### src/rtl/clk_div_pkg.sv
// Shared definitions for the integer clock divider and its ratio meter:
// counter width, measurement FSM encoding and the divider's duty-cycle rule.
package clk_div_pkg;

  localparam int unsigned CNT_WIDTH_DEF = 8;

  typedef enum logic [1:0] {
    ST_IDLE = 2'd0,
    ST_SYNC = 2'd1,
    ST_HIGH = 2'd2,
    ST_LOW  = 2'd3
  } meas_state_e;

  // Odd ratios put the extra cycle in the low phase.
  function automatic logic [31:0] exp_high(input logic [31:0] n);
    return n >> 1;
  endfunction

  function automatic logic [31:0] exp_low(input logic [31:0] n);
    return n - (n >> 1);
  endfunction

endpackage

### src/rtl/bit_sync.sv
// Two-flop synchronizer with asynchronous active-low reset, for single-bit
// signals crossing into the i_clk domain.
module bit_sync (
  input  logic i_clk,
  input  logic i_rst_n,
  input  logic i_d,
  output logic o_q
);

  logic meta_q, meta_d;
  logic sync_q, sync_d;

  // Next values of the synchronizer chain.
  always_comb begin
    meta_d = i_d;
    sync_d = meta_q;
  end

  // Synchronizer flops.
  always_ff @(posedge i_clk or negedge i_rst_n) begin
    if (!i_rst_n) begin
      meta_q <= 1'b0;
      sync_q <= 1'b0;
    end else begin
      meta_q <= meta_d;
      sync_q <= sync_d;
    end
  end

  assign o_q = sync_q;

endmodule

### src/rtl/clk_ratio_meter.sv
// Measures high/low phase lengths of the divided clock in i_ref_clk cycles and
// checks them against the expected ratio; flags a stopped monitored clock.
module clk_ratio_meter
  import clk_div_pkg::*;
#(
  parameter int unsigned CNT_WIDTH = CNT_WIDTH_DEF
) (
  input  logic                 i_ref_clk,
  input  logic                 i_rst_n,
  input  logic                 i_mon_clk,
  input  logic                 i_meas_en,
  input  logic [CNT_WIDTH-1:0] i_exp_ratio,
  output logic [CNT_WIDTH-1:0] o_high_cnt,
  output logic [CNT_WIDTH-1:0] o_low_cnt,
  output logic [CNT_WIDTH:0]   o_ratio,
  output logic                 o_valid,
  output logic                 o_match,
  output logic                 o_timeout
);

  localparam logic [CNT_WIDTH-1:0] CNT_MAX  = {CNT_WIDTH{1'b1}};
  localparam logic [CNT_WIDTH-1:0] CNT_ZERO = {CNT_WIDTH{1'b0}};
  localparam logic [CNT_WIDTH-1:0] CNT_ONE  = {{(CNT_WIDTH-1){1'b0}}, 1'b1};

  logic                 mon_sync_s, rise_s, fall_s;
  logic                 hist_q, hist_d;
  meas_state_e          state_q, state_d;
  logic [CNT_WIDTH-1:0] hcnt_q, hcnt_d, lcnt_q, lcnt_d, idle_q, idle_d;
  logic [CNT_WIDTH-1:0] high_cnt_q, high_cnt_d, low_cnt_q, low_cnt_d;
  logic [CNT_WIDTH:0]   ratio_q, ratio_d;
  logic                 valid_q, valid_d, match_q, match_d, timeout_q, timeout_d;
  logic [CNT_WIDTH-1:0] exp_high_s, exp_low_s;

  bit_sync u_mon_sync (
    .i_clk   (i_ref_clk),
    .i_rst_n (i_rst_n),
    .i_d     (i_mon_clk),
    .o_q     (mon_sync_s)
  );

  // Edge detection against the history flop, plus the expected phase lengths.
  always_comb begin
    hist_d     = mon_sync_s;
    rise_s     = mon_sync_s & ~hist_q;
    fall_s     = ~mon_sync_s & hist_q;
    exp_high_s = CNT_WIDTH'(exp_high(32'(i_exp_ratio)));
    exp_low_s  = CNT_WIDTH'(exp_low(32'(i_exp_ratio)));
  end

  // State, counter and result registers.
  always_ff @(posedge i_ref_clk or negedge i_rst_n) begin
    if (!i_rst_n) begin
      hist_q     <= 1'b0;
      state_q    <= ST_IDLE;
      hcnt_q     <= CNT_ZERO;
      lcnt_q     <= CNT_ZERO;
      idle_q     <= CNT_ZERO;
      high_cnt_q <= CNT_ZERO;
      low_cnt_q  <= CNT_ZERO;
      ratio_q    <= {(CNT_WIDTH+1){1'b0}};
      valid_q    <= 1'b0;
      match_q    <= 1'b0;
      timeout_q  <= 1'b0;
    end else begin
      hist_q     <= hist_d;
      state_q    <= state_d;
      hcnt_q     <= hcnt_d;
      lcnt_q     <= lcnt_d;
      idle_q     <= idle_d;
      high_cnt_q <= high_cnt_d;
      low_cnt_q  <= low_cnt_d;
      ratio_q    <= ratio_d;
      valid_q    <= valid_d;
      match_q    <= match_d;
      timeout_q  <= timeout_d;
    end
  end

  // Next-state logic; a saturated phase counter without an edge restarts in SYNC.
  always_comb begin
    state_d = state_q;
    if (!i_meas_en) begin
      state_d = ST_IDLE;
    end else begin
      case (state_q)
        ST_IDLE: state_d = ST_SYNC;
        ST_SYNC: begin
          if (rise_s) state_d = ST_HIGH;
          else        state_d = ST_SYNC;
        end
        ST_HIGH: begin
          if (fall_s)               state_d = ST_LOW;
          else if (hcnt_q == CNT_MAX) state_d = ST_SYNC;
          else                      state_d = ST_HIGH;
        end
        ST_LOW: begin
          if (rise_s)               state_d = ST_HIGH;
          else if (lcnt_q == CNT_MAX) state_d = ST_SYNC;
          else                      state_d = ST_LOW;
        end
        default: state_d = ST_IDLE;
      endcase
    end
  end

  // Counters, publish and timeout; results hold between publishes.
  always_comb begin
    hcnt_d     = hcnt_q;
    lcnt_d     = lcnt_q;
    idle_d     = idle_q;
    high_cnt_d = high_cnt_q;
    low_cnt_d  = low_cnt_q;
    ratio_d    = ratio_q;
    match_d    = match_q;
    valid_d    = 1'b0;
    timeout_d  = timeout_q;
    if (!i_meas_en) begin
      hcnt_d    = CNT_ZERO;
      lcnt_d    = CNT_ZERO;
      idle_d    = CNT_ZERO;
      timeout_d = 1'b0;
    end else begin
      case (state_q)
        ST_IDLE: begin
          hcnt_d = CNT_ZERO;
          lcnt_d = CNT_ZERO;
          idle_d = CNT_ZERO;
        end
        ST_SYNC: begin
          if (rise_s) begin
            hcnt_d = CNT_ONE;
            idle_d = CNT_ZERO;
          end else if (fall_s) begin
            idle_d = CNT_ZERO;
          end else if (idle_q == CNT_MAX) begin
            timeout_d = 1'b1;
          end else begin
            idle_d = idle_q + CNT_ONE;
          end
        end
        ST_HIGH: begin
          if (fall_s) begin
            lcnt_d = CNT_ONE;
          end else if (hcnt_q == CNT_MAX) begin
            timeout_d = 1'b1;
            idle_d    = CNT_ZERO;
          end else begin
            hcnt_d = hcnt_q + CNT_ONE;
          end
        end
        ST_LOW: begin
          if (rise_s) begin
            high_cnt_d = hcnt_q;
            low_cnt_d  = lcnt_q;
            ratio_d    = {1'b0, hcnt_q} + {1'b0, lcnt_q};
            match_d    = (hcnt_q == exp_high_s) && (lcnt_q == exp_low_s);
            valid_d    = 1'b1;
            hcnt_d     = CNT_ONE;
          end else if (lcnt_q == CNT_MAX) begin
            timeout_d = 1'b1;
            idle_d    = CNT_ZERO;
          end else begin
            lcnt_d = lcnt_q + CNT_ONE;
          end
        end
        default: begin
          hcnt_d = CNT_ZERO;
          lcnt_d = CNT_ZERO;
          idle_d = CNT_ZERO;
        end
      endcase
    end
  end

  assign o_high_cnt = high_cnt_q;
  assign o_low_cnt  = low_cnt_q;
  assign o_ratio    = ratio_q;
  assign o_valid    = valid_q;
  assign o_match    = match_q;
  assign o_timeout  = timeout_q;

endmodule
### config.mk
export PLATFORM = ihp-sg13g2
export DESIGN_NAME = clk_ratio_meter
export DESIGN_NICKNAME = d
export VERILOG_FILES = /design/src/rtl/clk_div_pkg.sv /design/src/rtl/bit_sync.sv /design/src/rtl/clk_ratio_meter.sv
export SDC_FILE = /design/constraint.sdc
export NUM_CORES = 1
export LEC_CHECK = 0
export ABC_AREA = 1
export BUFFER_PORTS_ARGS = -buffer_cell sg13g2_buf_4
export CAP_MARGIN = 10
export CORE_MARGIN = 20
export CORE_UTILIZATION = 55
export DETAILED_ROUTE_END_ITERATION = 7
export GPL_TIMING_DRIVEN = 0
export PLACE_DENSITY = 0.78
export SLEW_MARGIN = 5
export SYNTH_ARGS = -nofsm -noshare
export SYNTH_HDL_FRONTEND = slang
export SYNTH_SLANG_ARGS = --single-unit
### constraint.sdc
create_clock -name i_ref_clk -period 2.45 [get_ports i_ref_clk]
set_input_delay 0.245 -clock i_ref_clk [delete_from_list [all_inputs] [get_ports i_ref_clk]]
set_output_delay 0.245 -clock i_ref_clk [all_outputs]
set_load 0.01 [all_outputs]
==> flow_summary.yaml, run 1 <==
routing:
  routedWlPerCell_um: 23.4
  first_pass_iters: 4
  ant_nets: 0
  vias: 2675
  drt_iter0_markers: 155
  totalWireLength_mm: 10.5
  viasPerCell: 5.97
  drcViolationCount: 0
clock_network:
  clockBufferDepth: 2
  cts.sinks: 57
  root_buffer: "buf_4"
  htreeDepth: 4
  cts_tree: "done"
  numCtsBuffers: 17
  cts_resized: 0
  cts_post_setup_buffers_inserted: 0
  insertion_delay_ps: 330
  clkTransAtPathRegs_ps: 30
logic_synthesis:
  synth.avg_cell_area_um2: 15.0
  synth_seq_cells: 57
  yosys_warnings: 1
  syn-num-nets: 380
  synth_cell_types: 25
  syn_area_um2: 5540
  synthFlopType: "dfrbpq_1"
  ys_seq_area_share_pct: 50.4
  synth_cells: 368
worst_setup_path:
  cp_slowest_cell: "dfrbpq_1"
  worstSetupStartpointType: "flip-flop"
  cpLargestDelayFamily: "simple AND/OR/NAND/NOR gates"
  critPathBufInv: 0
  crit_type: "reg -> reg"
  crit_path_end_kind: "flip-flop"
  cp_slowest_stage_delay_ps: 260
  startpoint: "hcnt_q[1]$_DFFE_PN0P_"
  crit_cells: 15
  r2r_slack_ps: 880
  cp.required_ps: 2660
  cp_max_fo: 7
  worst_ep_arrival_time_ps: 1780
  timing.rr.end: "idle_q[1]$_DFFE_PN0P_"
  r2r-start: "hcnt_q[1]$_DFFE_PN0P_"
  worst_path_most_repeated_cell: "nand2_2"
  crit_chain: "nand2_2, nor2_2, nand2_2, nor2_2, nand2_2, nor2_2, nand2_2, nand2_2, nand2_2, a21oi_2, nor2_2, nor2_2, nand2_2, nand2_1, nand2_1"
  crit_end: "idle_q[1]$_DFFE_PN0P_"
  worstRegToRegCells: 15
global_route:
  gr-usage-metal4_pct: 0
  globalRoutemetal3Util_pct: 12.3
  grtUsageTotal_pct: 7.58
  grt_pass1_wl_mm: 16.7
  grt-busiest-layer: "Metal2"
  antenna_found_initial: 0
  grt_max_degree: 17
  grt_overflow: 0
  grtUsagemetal2_pct: 18.8
  first_global_vias: 2666
sta:
  slew_violations: 0
  fin_crit_sh_pct: 64.2
  setup_viol: 0
  finalHoldViolations: 0
  drv_fanout: 1
  min_period_ps: 1570
  worstMarginPinSlew_ps: 304
  fmax_mhz: 636
  fin_worst_skew_ps: 4.34
  tns_ps: 0
  rsz0062_at_grt: "false"
  relSlewSlack_pct: 87.9
floorplanning:
  dieWidth_um: 140
  pin_count: 40
  start_util_pct: 58.7
  die_area_um2: 19700
  row_count: 25
  nWellTaps: 0
  core_area_um2: 9430
  die_height_um: 140
flow_run:
  drv_cap: 0
status:
  status: "finished, violations left"
  failed_checks: "fanout limit"
layout:
  nFillCells: 472
  fin_cells: 448
  final_nets: 455
  area_growth_pct: 20.4
  drive_gt1_share_pct: 18.3
  diodes: 0
power:
  p_leak_nw: 211
  powerDensity_nw_per_um2: 340
  total_power_mw: 2.27
  ir_drop_uv: 2670
placed_design:
  dp_hpwl_mm: 8.08
  io_buffers: 39
  placed_cells: 423
  place.gp.congestion: 0.499
worst_hold_path:
  min_path_type: "in -> reg"
## how the worst min path moves through the flow
stage,slack (ps),startpoint,depth (start not counted),end
floorplan,180,u_mon_sync.meta_q$_DFF_PN0_,0,u_mon_sync.o_q$_DFF_PN0_
global placement,190,u_mon_sync.meta_q$_DFF_PN0_,0,u_mon_sync.o_q$_DFF_PN0_
detailed placement,190,u_mon_sync.meta_q$_DFF_PN0_,0,u_mon_sync.o_q$_DFF_PN0_
CTS,90,i_meas_en,3,state_q[0]$_DFF_PN0_
global route,90,i_meas_en,3,state_q[0]$_DFF_PN0_
finish,90,i_meas_en,3,state_q[0]$_DFF_PN0_
## through the flow
stage	setup slack, ps	hold WS (ps)	instance area, um2	util [%]
final	877	91.4	6670	70.7
after global routing	747	88.7	6670	70.7
after CTS	878	86.9	6670	70.7
after detailed placement	875	186	6220	65.9
after global placement	891	185	6100	64.7
after floorplan	1200	184	5540	-
## registers in the layout (all words and copies together) (netlist names)
| name | count |
|---|---|
| o_high_cnt | 8 |
| hist_q | 1 |
| o_ratio | 9 |
| state_q | 2 |
| o_timeout | 1 |
| o_low_cnt | 8 |
| u_mon_sync.o_q | 1 |
| u_mon_sync.meta_q | 1 |
| lcnt_q | 8 |
| o_match | 1 |
| idle_q | 8 |
| o_valid | 1 |
| hcnt_q | 8 |
## layout by cell type (no fill, tap or decap), drive strengths merged
cell type and count:
nor2 36, a22oi 2, xnor2 24, nand2b 7
mux2 3, nor2b 7, nor3 3, buf 79
dlygate4sd3 1, a21o 1, and3 1, o21ai 30
nand4 5, nor4 2, nand3b 1, nand2 92
dfrbpq 57, xor2 7, inv 47, nand3 17
a21oi 26
## cells by family (layout without fill, tap and decap cells)
group	Yosys count	count (layout)	synth area share, %
AO/OA/AOI/OAI	59	59	9.99
XOR/XNOR	31	31	8.13
buffers and inverters	47	127	4.98
flip-flops	57	57	50.4
multiplexers	3	3	0.983
AND/OR/NAND/NOR	171	171	25.5
## per-layer routing
metal   wire (um)  share of wire (%)  up-vias
Metal1          -                  -     1387
Metal2       5450                 52     1226
Metal3       4740                 45       59
Metal4        263                2.5        3
Metal5         21               0.20        -
## synthesized netlist by cell type, drive strengths merged, types with 5 or more instances
| master | number | area share, % |
|---|---|---|
| a21oi | 26 | 4.5 |
| buf | 7 | 0.95 |
| dfrbpq | 57 | 50 |
| inv | 40 | 4.0 |
| nand2 | 92 | 13 |
| nand2b | 7 | 1.1 |
| nand3 | 17 | 2.8 |
| nand4 | 5 | 0.98 |
| nor2 | 36 | 5.4 |
| nor2b | 7 | 1.1 |
| o21ai | 30 | 4.9 |
| xnor2 | 24 | 6.3 |
| xor2 | 7 | 1.8 |
## worst register-to-register path, delay by kind of cell (launching register included)
family,cells,stage delay [ps]
AOI/OAI and AO/OA,1,80
and+or+nand+nor,14,1100
DFF,1,260
## area by class of cell
class,count,area [um2],area share [%]
repair buffers,56,699,10.5
clock buffers,17,392,5.88
inverters,40,223,3.35
multi-input cells,264,2470,37.0
flip-flops and latches,57,2790,41.9
plain buffers,7,52.6,0.789
clock inverters,7,38.1,0.572
## where the power goes
| group | internal [mW] | switching (mW) |
|---|---|---|
| clock network | 0.500 | 0.274 |
| registers | 1.31 | 0.0200 |
| logic | 0.0762 | 0.0828 |
| total | 1.89 | 0.377 |
## what timing repair did
action	4_1_cts	5_1_grt
hold buffers	1	0
hold endpoints to repair	1	0
endpoints found under the setup margin	0	0
No activity file was read; power rests on OpenSTA's default activity.
==> inputs of run 2 (changes only) <==
==> constraint.sdc (replaced) <==
create_clock -name i_ref_clk -period 1.5 [get_ports i_ref_clk]
set_input_delay 0.15 -clock i_ref_clk [delete_from_list [all_inputs] [get_ports i_ref_clk]]
set_output_delay 0.15 -clock i_ref_clk [all_outputs]
set_load 0.01 [all_outputs]
==> run 2 against run 1 <==
Compared with the run above: largest power group unchanged; first-iteration DRC count up 7.1%; clock skew is 0.55 ps lower; flip-flop and latch count unchanged; total power grew 64%; final cell count increased by 5.1%; the run still ends with fanout limit unresolved; utilization grew 2.8 points.
==> flow_summary.yaml, run 2 (synthesis gave the netlist of run 1 again) <==
worst_setup_path:
  timing.rr.end: "idle_q[2]$_DFFE_PN0P_"
  worstSetupStartpointType: "flip-flop"
  crit_path_end_kind: "flip-flop"
  r2r-start: "hcnt_q[1]$_DFFE_PN0P_"
  worst_ep_arrival_time_ps: 1700
  r2r_slack_ps: 10
  cp.required_ps: 1720
  cp_max_fo: 7
  worstRegToRegCells: 15
  crit_type: "reg -> reg"
floorplanning:
  die_area_um2: 19700
  die_height_um: 140
  start_util_pct: 58.7
  dieWidth_um: 140
  nWellTaps: 0
  pin_count: 40
  row_count: 25
  core_area_um2: 9430
global_route:
  grt_max_degree: 17
  antenna_found_initial: 0
  grt_pass1_wl_mm: 16.8
  grt_overflow: 0
  first_global_vias: 2681
  grtUsageTotal_pct: 7.62
clock_network:
  htreeDepth: 4
  clockBufferDepth: 2
  clkTransAtPathRegs_ps: 30
  cts_tree: "done"
  cts.sinks: 57
  insertion_delay_ps: 330
  numCtsBuffers: 17
  root_buffer: "buf_4"
layout:
  layout_common_cells: "nand2_1 (73), dfrbpq_1 (48), inv_1 (43), buf_4 (42), buf_1 (42)"
  design_area_um2: 6930
  diodes: 0
  final_common_cell: "nand2_1"
  largest_reg_flops: 9
  area_growth_pct: 25.2
  drive_gt1_share_pct: 22.9
  fin_cells: 471
  final_nets: 478
  fin_util_pct: 73.5
power:
  powerDensity_nw_per_um2: 536
  p_leak_nw: 199
  ir_drop_uv: 5290
routing:
  drt_iter0_markers: 166
  metal2_length_mm: 5.64
  totalWireLength_mm: 11.0
  routedWlPerCell_um: 23.3
  wl_metal4_um: 470
  viasPerCell: 5.82
  wl_metal3_mm: 4.85
  first_pass_iters: 4
  ant_nets: 0
  drcViolationCount: 0
  vias: 2743
worst_hold_path:
  hp-start: "i_meas_en"
  holdPathEnd: "state_q[1]$_DFF_PN0_"
  min_path_type: "in -> reg"
  min_path_cells: 3
placed_design:
  dpl_cell_area_um2: 6220
  placed_cells: 423
  dp_hpwl_mm: 8.08
  place.gp.congestion: 0.499
  io_buffers: 39
sta:
  relSlewSlack_pct: 87.8
  drv_fanout: 1
  min_period_ps: 1490
  fin_crit_sh_pct: 99.1
  finalHoldViolations: 0
  worstMarginPinSlew_ps: 306
  setup_viol: 0
  rsz0062_at_grt: "true"
  fin_worst_skew_ps: 3.79
  slew_violations: 0
  fmax_mhz: 673
status:
  status: "finished, violations left"
  failed_checks: "fanout limit"
flow_run:
  drv_cap: 0
-- run 2: repair_timing --
| action | 4_1_cts | 5_1_grt |
|---|---|---|
| setup buffers | 1 | 22 |
| pin swaps | 3 | 15 |
| resized for setup | 5 | 23 |
| hold endpoints to repair | 2 | 0 |
| setup endpoints to repair | 15 | 26 |
| hold buffers | 2 | 0 |
-- run 2: metal layers --
layer / vias up / part of all wire [%] / GRT usage [%]
Metal5: - / 0 / 0
Metal4: 0 / 4.3 / 0
Metal3: 85 / 44 / 12.3
Metal2: 1226 / 51 / 18.9
Metal1: 1432 / - / -
-- run 2: cell type report --
class,instances,area (um2)
buffer,6,50.8
clock buffer,17,392
clock inverter,7,38.1
fill,452,2500
inverter,40,225
multi-input combinational,264,2530
sequential,57,2810
timing repair buffer,80,891
-- run 2: critical path, cell delays in order (launching register included) --
cell,delay [ps]
dfrbpq_2,220
nand2_2,80
nor2_2,90
nand2_2,80
nor2_2,90
nand2_2,80
nor2_2,90
nand2_2,70
nand2_2,40
nand2_2,50
a21oi_2,80
nor2_2,50
nor2_2,90
nand2_2,140
nand2_1,70
nand2_1,50
-- run 2: how the worst max path moves through the flow --
stage                          startpoint               endpoint  slack (ps)  cells after the start
global placement     state_q[0]$_DFF_PN0_    o_match$_DFFE_PN0P_          30                     11
CTS                  state_q[0]$_DFF_PN0_    o_match$_DFFE_PN0P_           6                     11
global route        hcnt_q[1]$_DFFE_PN0P_  idle_q[6]$_DFFE_PN0P_        -100                     15
detailed placement  hcnt_q[1]$_DFFE_PN0P_  idle_q[2]$_DFFE_PN0P_         -10                     15
finish              hcnt_q[1]$_DFFE_PN0P_  idle_q[2]$_DFFE_PN0P_          10                     15
floorplan           hcnt_q[0]$_DFFE_PN0P_  idle_q[6]$_DFFE_PN0P_         250                     15
-- run 2: report_power, final --
part           internal (mW)  switching, mW
logic                  0.133          0.142
clock network          0.816          0.447
registers               2.15         0.0314
-- run 2: per-stage QoR --
| stage | total power [mW] | worst slack [ps] | hold WS (ps) | setup TNS (ps) |
|---|---|---|---|---|
| finish | 3.72 | 13.1 | 66.1 | 0 |
| global route | 3.83 | -96.6 | 77.2 | -757 |
| CTS | 3.73 | 6.12 | 58.2 | 0 |
| detailed placement | 2.46 | -13.1 | 186 | -54.7 |
| global placement | 2.44 | 27.7 | 185 | 0 |
| floorplan | 2.30 | 251 | 182 | 0 |
==> inputs of run 3 (changes only) <==
--- a/config.mk
+++ b/config.mk
@@ -5,14 +5,14 @@
 export SDC_FILE = /design/constraint.sdc
 export NUM_CORES = 1
 export LEC_CHECK = 0
-export ABC_AREA = 1
+export ABC_AREA = 0
 export BUFFER_PORTS_ARGS = -buffer_cell sg13g2_buf_4
 export CAP_MARGIN = 10
 export CORE_MARGIN = 20
 export CORE_UTILIZATION = 55
 export DETAILED_ROUTE_END_ITERATION = 7
 export GPL_TIMING_DRIVEN = 0
-export PLACE_DENSITY = 0.78
+export PLACE_DENSITY = 0.77
 export SLEW_MARGIN = 5
 export SYNTH_ARGS = -nofsm -noshare
 export SYNTH_HDL_FRONTEND = slang
==> run 3 against run 2 <==
Compared with the run above: the run still ends with fanout limit unresolved; hold slack improved by 86 ps; total power fell by 4.9%; maximum frequency up 1.4%; global-route usage is 0.81 points higher; clock power hardly changed; largest power group unchanged.
==> flow_summary.yaml, run 3 <==
floorplanning:
  die_area_um2: 20500
  start_util_pct: 58.1
  row_count: 26
  die_height_um: 143
  pin_count: 40
  nWellTaps: 0
  dieWidth_um: 143
  core_area_um2: 10100
clock_network:
  htreeDepth: 4
  clkTransAtPathRegs_ps: 30
  insertion_delay_ps: 330
  clockBufferDepth: 2
  cts_tree: "done"
  root_buffer: "buf_4"
  numCtsBuffers: 17
  cts.sinks: 57
worst_setup_path:
  worstRegToRegCells: 7
  timing.rr.end: "idle_q[3]$_DFFE_PN0P_"
  r2r_slack_ps: 80
  crit_path_end_kind: "flip-flop"
  r2r-start: "u_mon_sync.o_q$_DFF_PN0_"
  worst_ep_arrival_time_ps: 1680
  cp_max_fo: 6
  cp.required_ps: 1710
  worstSetupStartpointType: "input port"
  startpoint: "i_meas_en"
  crit_type: "in -> reg"
sta:
  fin_worst_skew_ps: 5.74
  tns_ps: 0
  fmax_mhz: 682
  drv_fanout: 1
  slew_violations: 0
  relSlewSlack_pct: 80.4
  fin_crit_sh_pct: 97.7
  min_period_ps: 1470
  worstMarginPinSlew_ps: 492
  finalHoldViolations: 0
  setup_viol: 0
layout:
  layout_common_cells: "dfrbpq_1 (56), o21ai_1 (51), buf_4 (45), buf_1 (38), nand2_1 (35)"
  area_growth_pct: 24.0
  final_common_cell: "dfrbpq_1"
  final_nets: 473
  largest_reg_flops: 9
  nFillCells: 460
  regArea_um2: 2790
  multi_input_area_um2: 2760
  drive_gt1_share_pct: 18.9
  diodes: 0
routing:
  drt_iter0_markers: 239
  ant_nets: 0
  totalWireLength_mm: 12.1
  vias: 2999
  first_pass_iters: 4
  viasPerCell: 6.44
  drcViolationCount: 0
  routedWlPerCell_um: 26.0
placed_design:
  place.gp.congestion: 0.478
  io_buffers: 39
  dp_hpwl_mm: 9.11
status:
  failed_checks: "fanout limit"
  status: "finished, violations left"
flow_run:
  drv_cap: 0
global_route:
  grt_max_degree: 17
  first_global_vias: 2980
  antenna_found_initial: 0
  grtUsageTotal_pct: 8.43
  grt_overflow: 0
  grt_pass1_wl_mm: 18.9
power:
  total_power_mw: 3.53
  p_leak_nw: 231
  powerDensity_nw_per_um2: 486
  ir_drop_uv: 9650
logic_synthesis:
  syn-num-nets: 375
  yosys.area.top_type: "dfrbpq_1"
  synth_common_cells: "dfrbpq_1 (57), o21ai_1 (51), nand2_1 (36), nor2_1 (25), a21oi_1 (19)"
  ys_seq_area_share_pct: 47.6
  syn_area_um2: 5870
  synth_cell_types: 31
  synthTopCellsByArea: "dfrbpq_1 (48%), o21ai_1 (7.9%), nand2_1 (4.5%)"
  netlist.area_leader.share_pct: 47.6
  synth.avg_cell_area_um2: 16.2
  synthFlopType: "dfrbpq_1"
  yosys_warnings: 1
  synth_seq_cells: 57
  synth_cells: 363
  synth_most_common_cell: "dfrbpq_1"
worst_hold_path:
  min_path_type: "in -> async"
[run 3: cell types whose count changed after synthesis, sizes merged, moves of 9 or more]
cell,change
nor2,-11
o21ai,+21
xnor2,-12
inv,-27
a21o,+10
nand2,-56
buf,+17
xor2,+9
and2,+11
[run 3: where the power goes]
group	internal (mW)	total, mW	switching [mW]
registers	2.08	2.09	0.00948
logic	0.0797	0.184	0.105
clock network	0.815	1.26	0.447
total	2.97	3.53	0.561
[run 3: layout make-up]
type	instances	area share, %
sequential	57	38.4
multi-input combinational	269	37.9
timing repair buffer	81	13.4
clock buffer	17	5.39
buffer	22	3.39
inverter	13	0.998
clock inverter	7	0.524
[run 3: routing by layer]
| metal | track usage [%] | vias to the layer above | routed length, um |
|---|---|---|---|
| Metal3 | 12.8 | 83 | 5300 |
| Metal5 | 0 | - | 39 |
| Metal2 | 22.0 | 1398 | 6190 |
| Metal4 | 0.0692 | 4 | 590 |
| Metal1 | - | 1514 | - |
[run 3: worst max-delay path by stage]
stage	to	cells past startpoint
after floorplan	idle_q[1]$_DFFE_PN0P_	8
after global placement	o_low_cnt[6]$_DFFE_PN0P_	6
after detailed placement	o_ratio[6]$_DFFE_PN0P_	9
after CTS	idle_q[1]$_DFFE_PN0P_	10
after global routing	idle_q[3]$_DFFE_PN0P_	9
final	idle_q[3]$_DFFE_PN0P_	9
[run 3: cells by family after synthesis]
kind of cell              count (synthesis)  share of synthesized area, %
and+or+nand+nor                         140                          21.5
AOI/OAI and AO/OA                        91                          15.2
DFF                                      57                          47.6
buffers and inverters                    37                          5.66
xor gates and xnor gates                 28                          6.92
muxes                                    10                          3.09
[run 3: what timing repair did]
item / CTS / global route
pin swaps: 3 / 7
endpoints found under the setup margin: 32 / 23
setup buffers: 3 / 8
hold buffers: 2 / 0
endpoints found under the hold margin: 4 / 0
gates resized for setup: 10 / 16
[run 3: critical path, stage by stage]
cell	delay, ps
dlygate4sd3_1	350
buf_4	100
nand2_1	120
nor4_1	420
nand3_1	170
nand4_1	80
buf_4	110
buf_1	70
a21o_1	100
[run 3: stage by stage]
stage / utilization (%) / area, um2 / hold WS, ps / setup slack [ps] / cells
5_1_grt: 72.1 / 7280 / 134 / -16.2 / 466
2_1_floorplan: - / 5870 / 182 / 195 / 363
6_report: 72.1 / 7280 / 153 / 34.0 / 466
3_3_place_gp: 63.7 / 6440 / 189 / -152 / 402
3_5_place_dp: 65.8 / 6650 / 190 / -421 / 431
4_1_cts: 70.8 / 7150 / 137 / 6.19 / 459
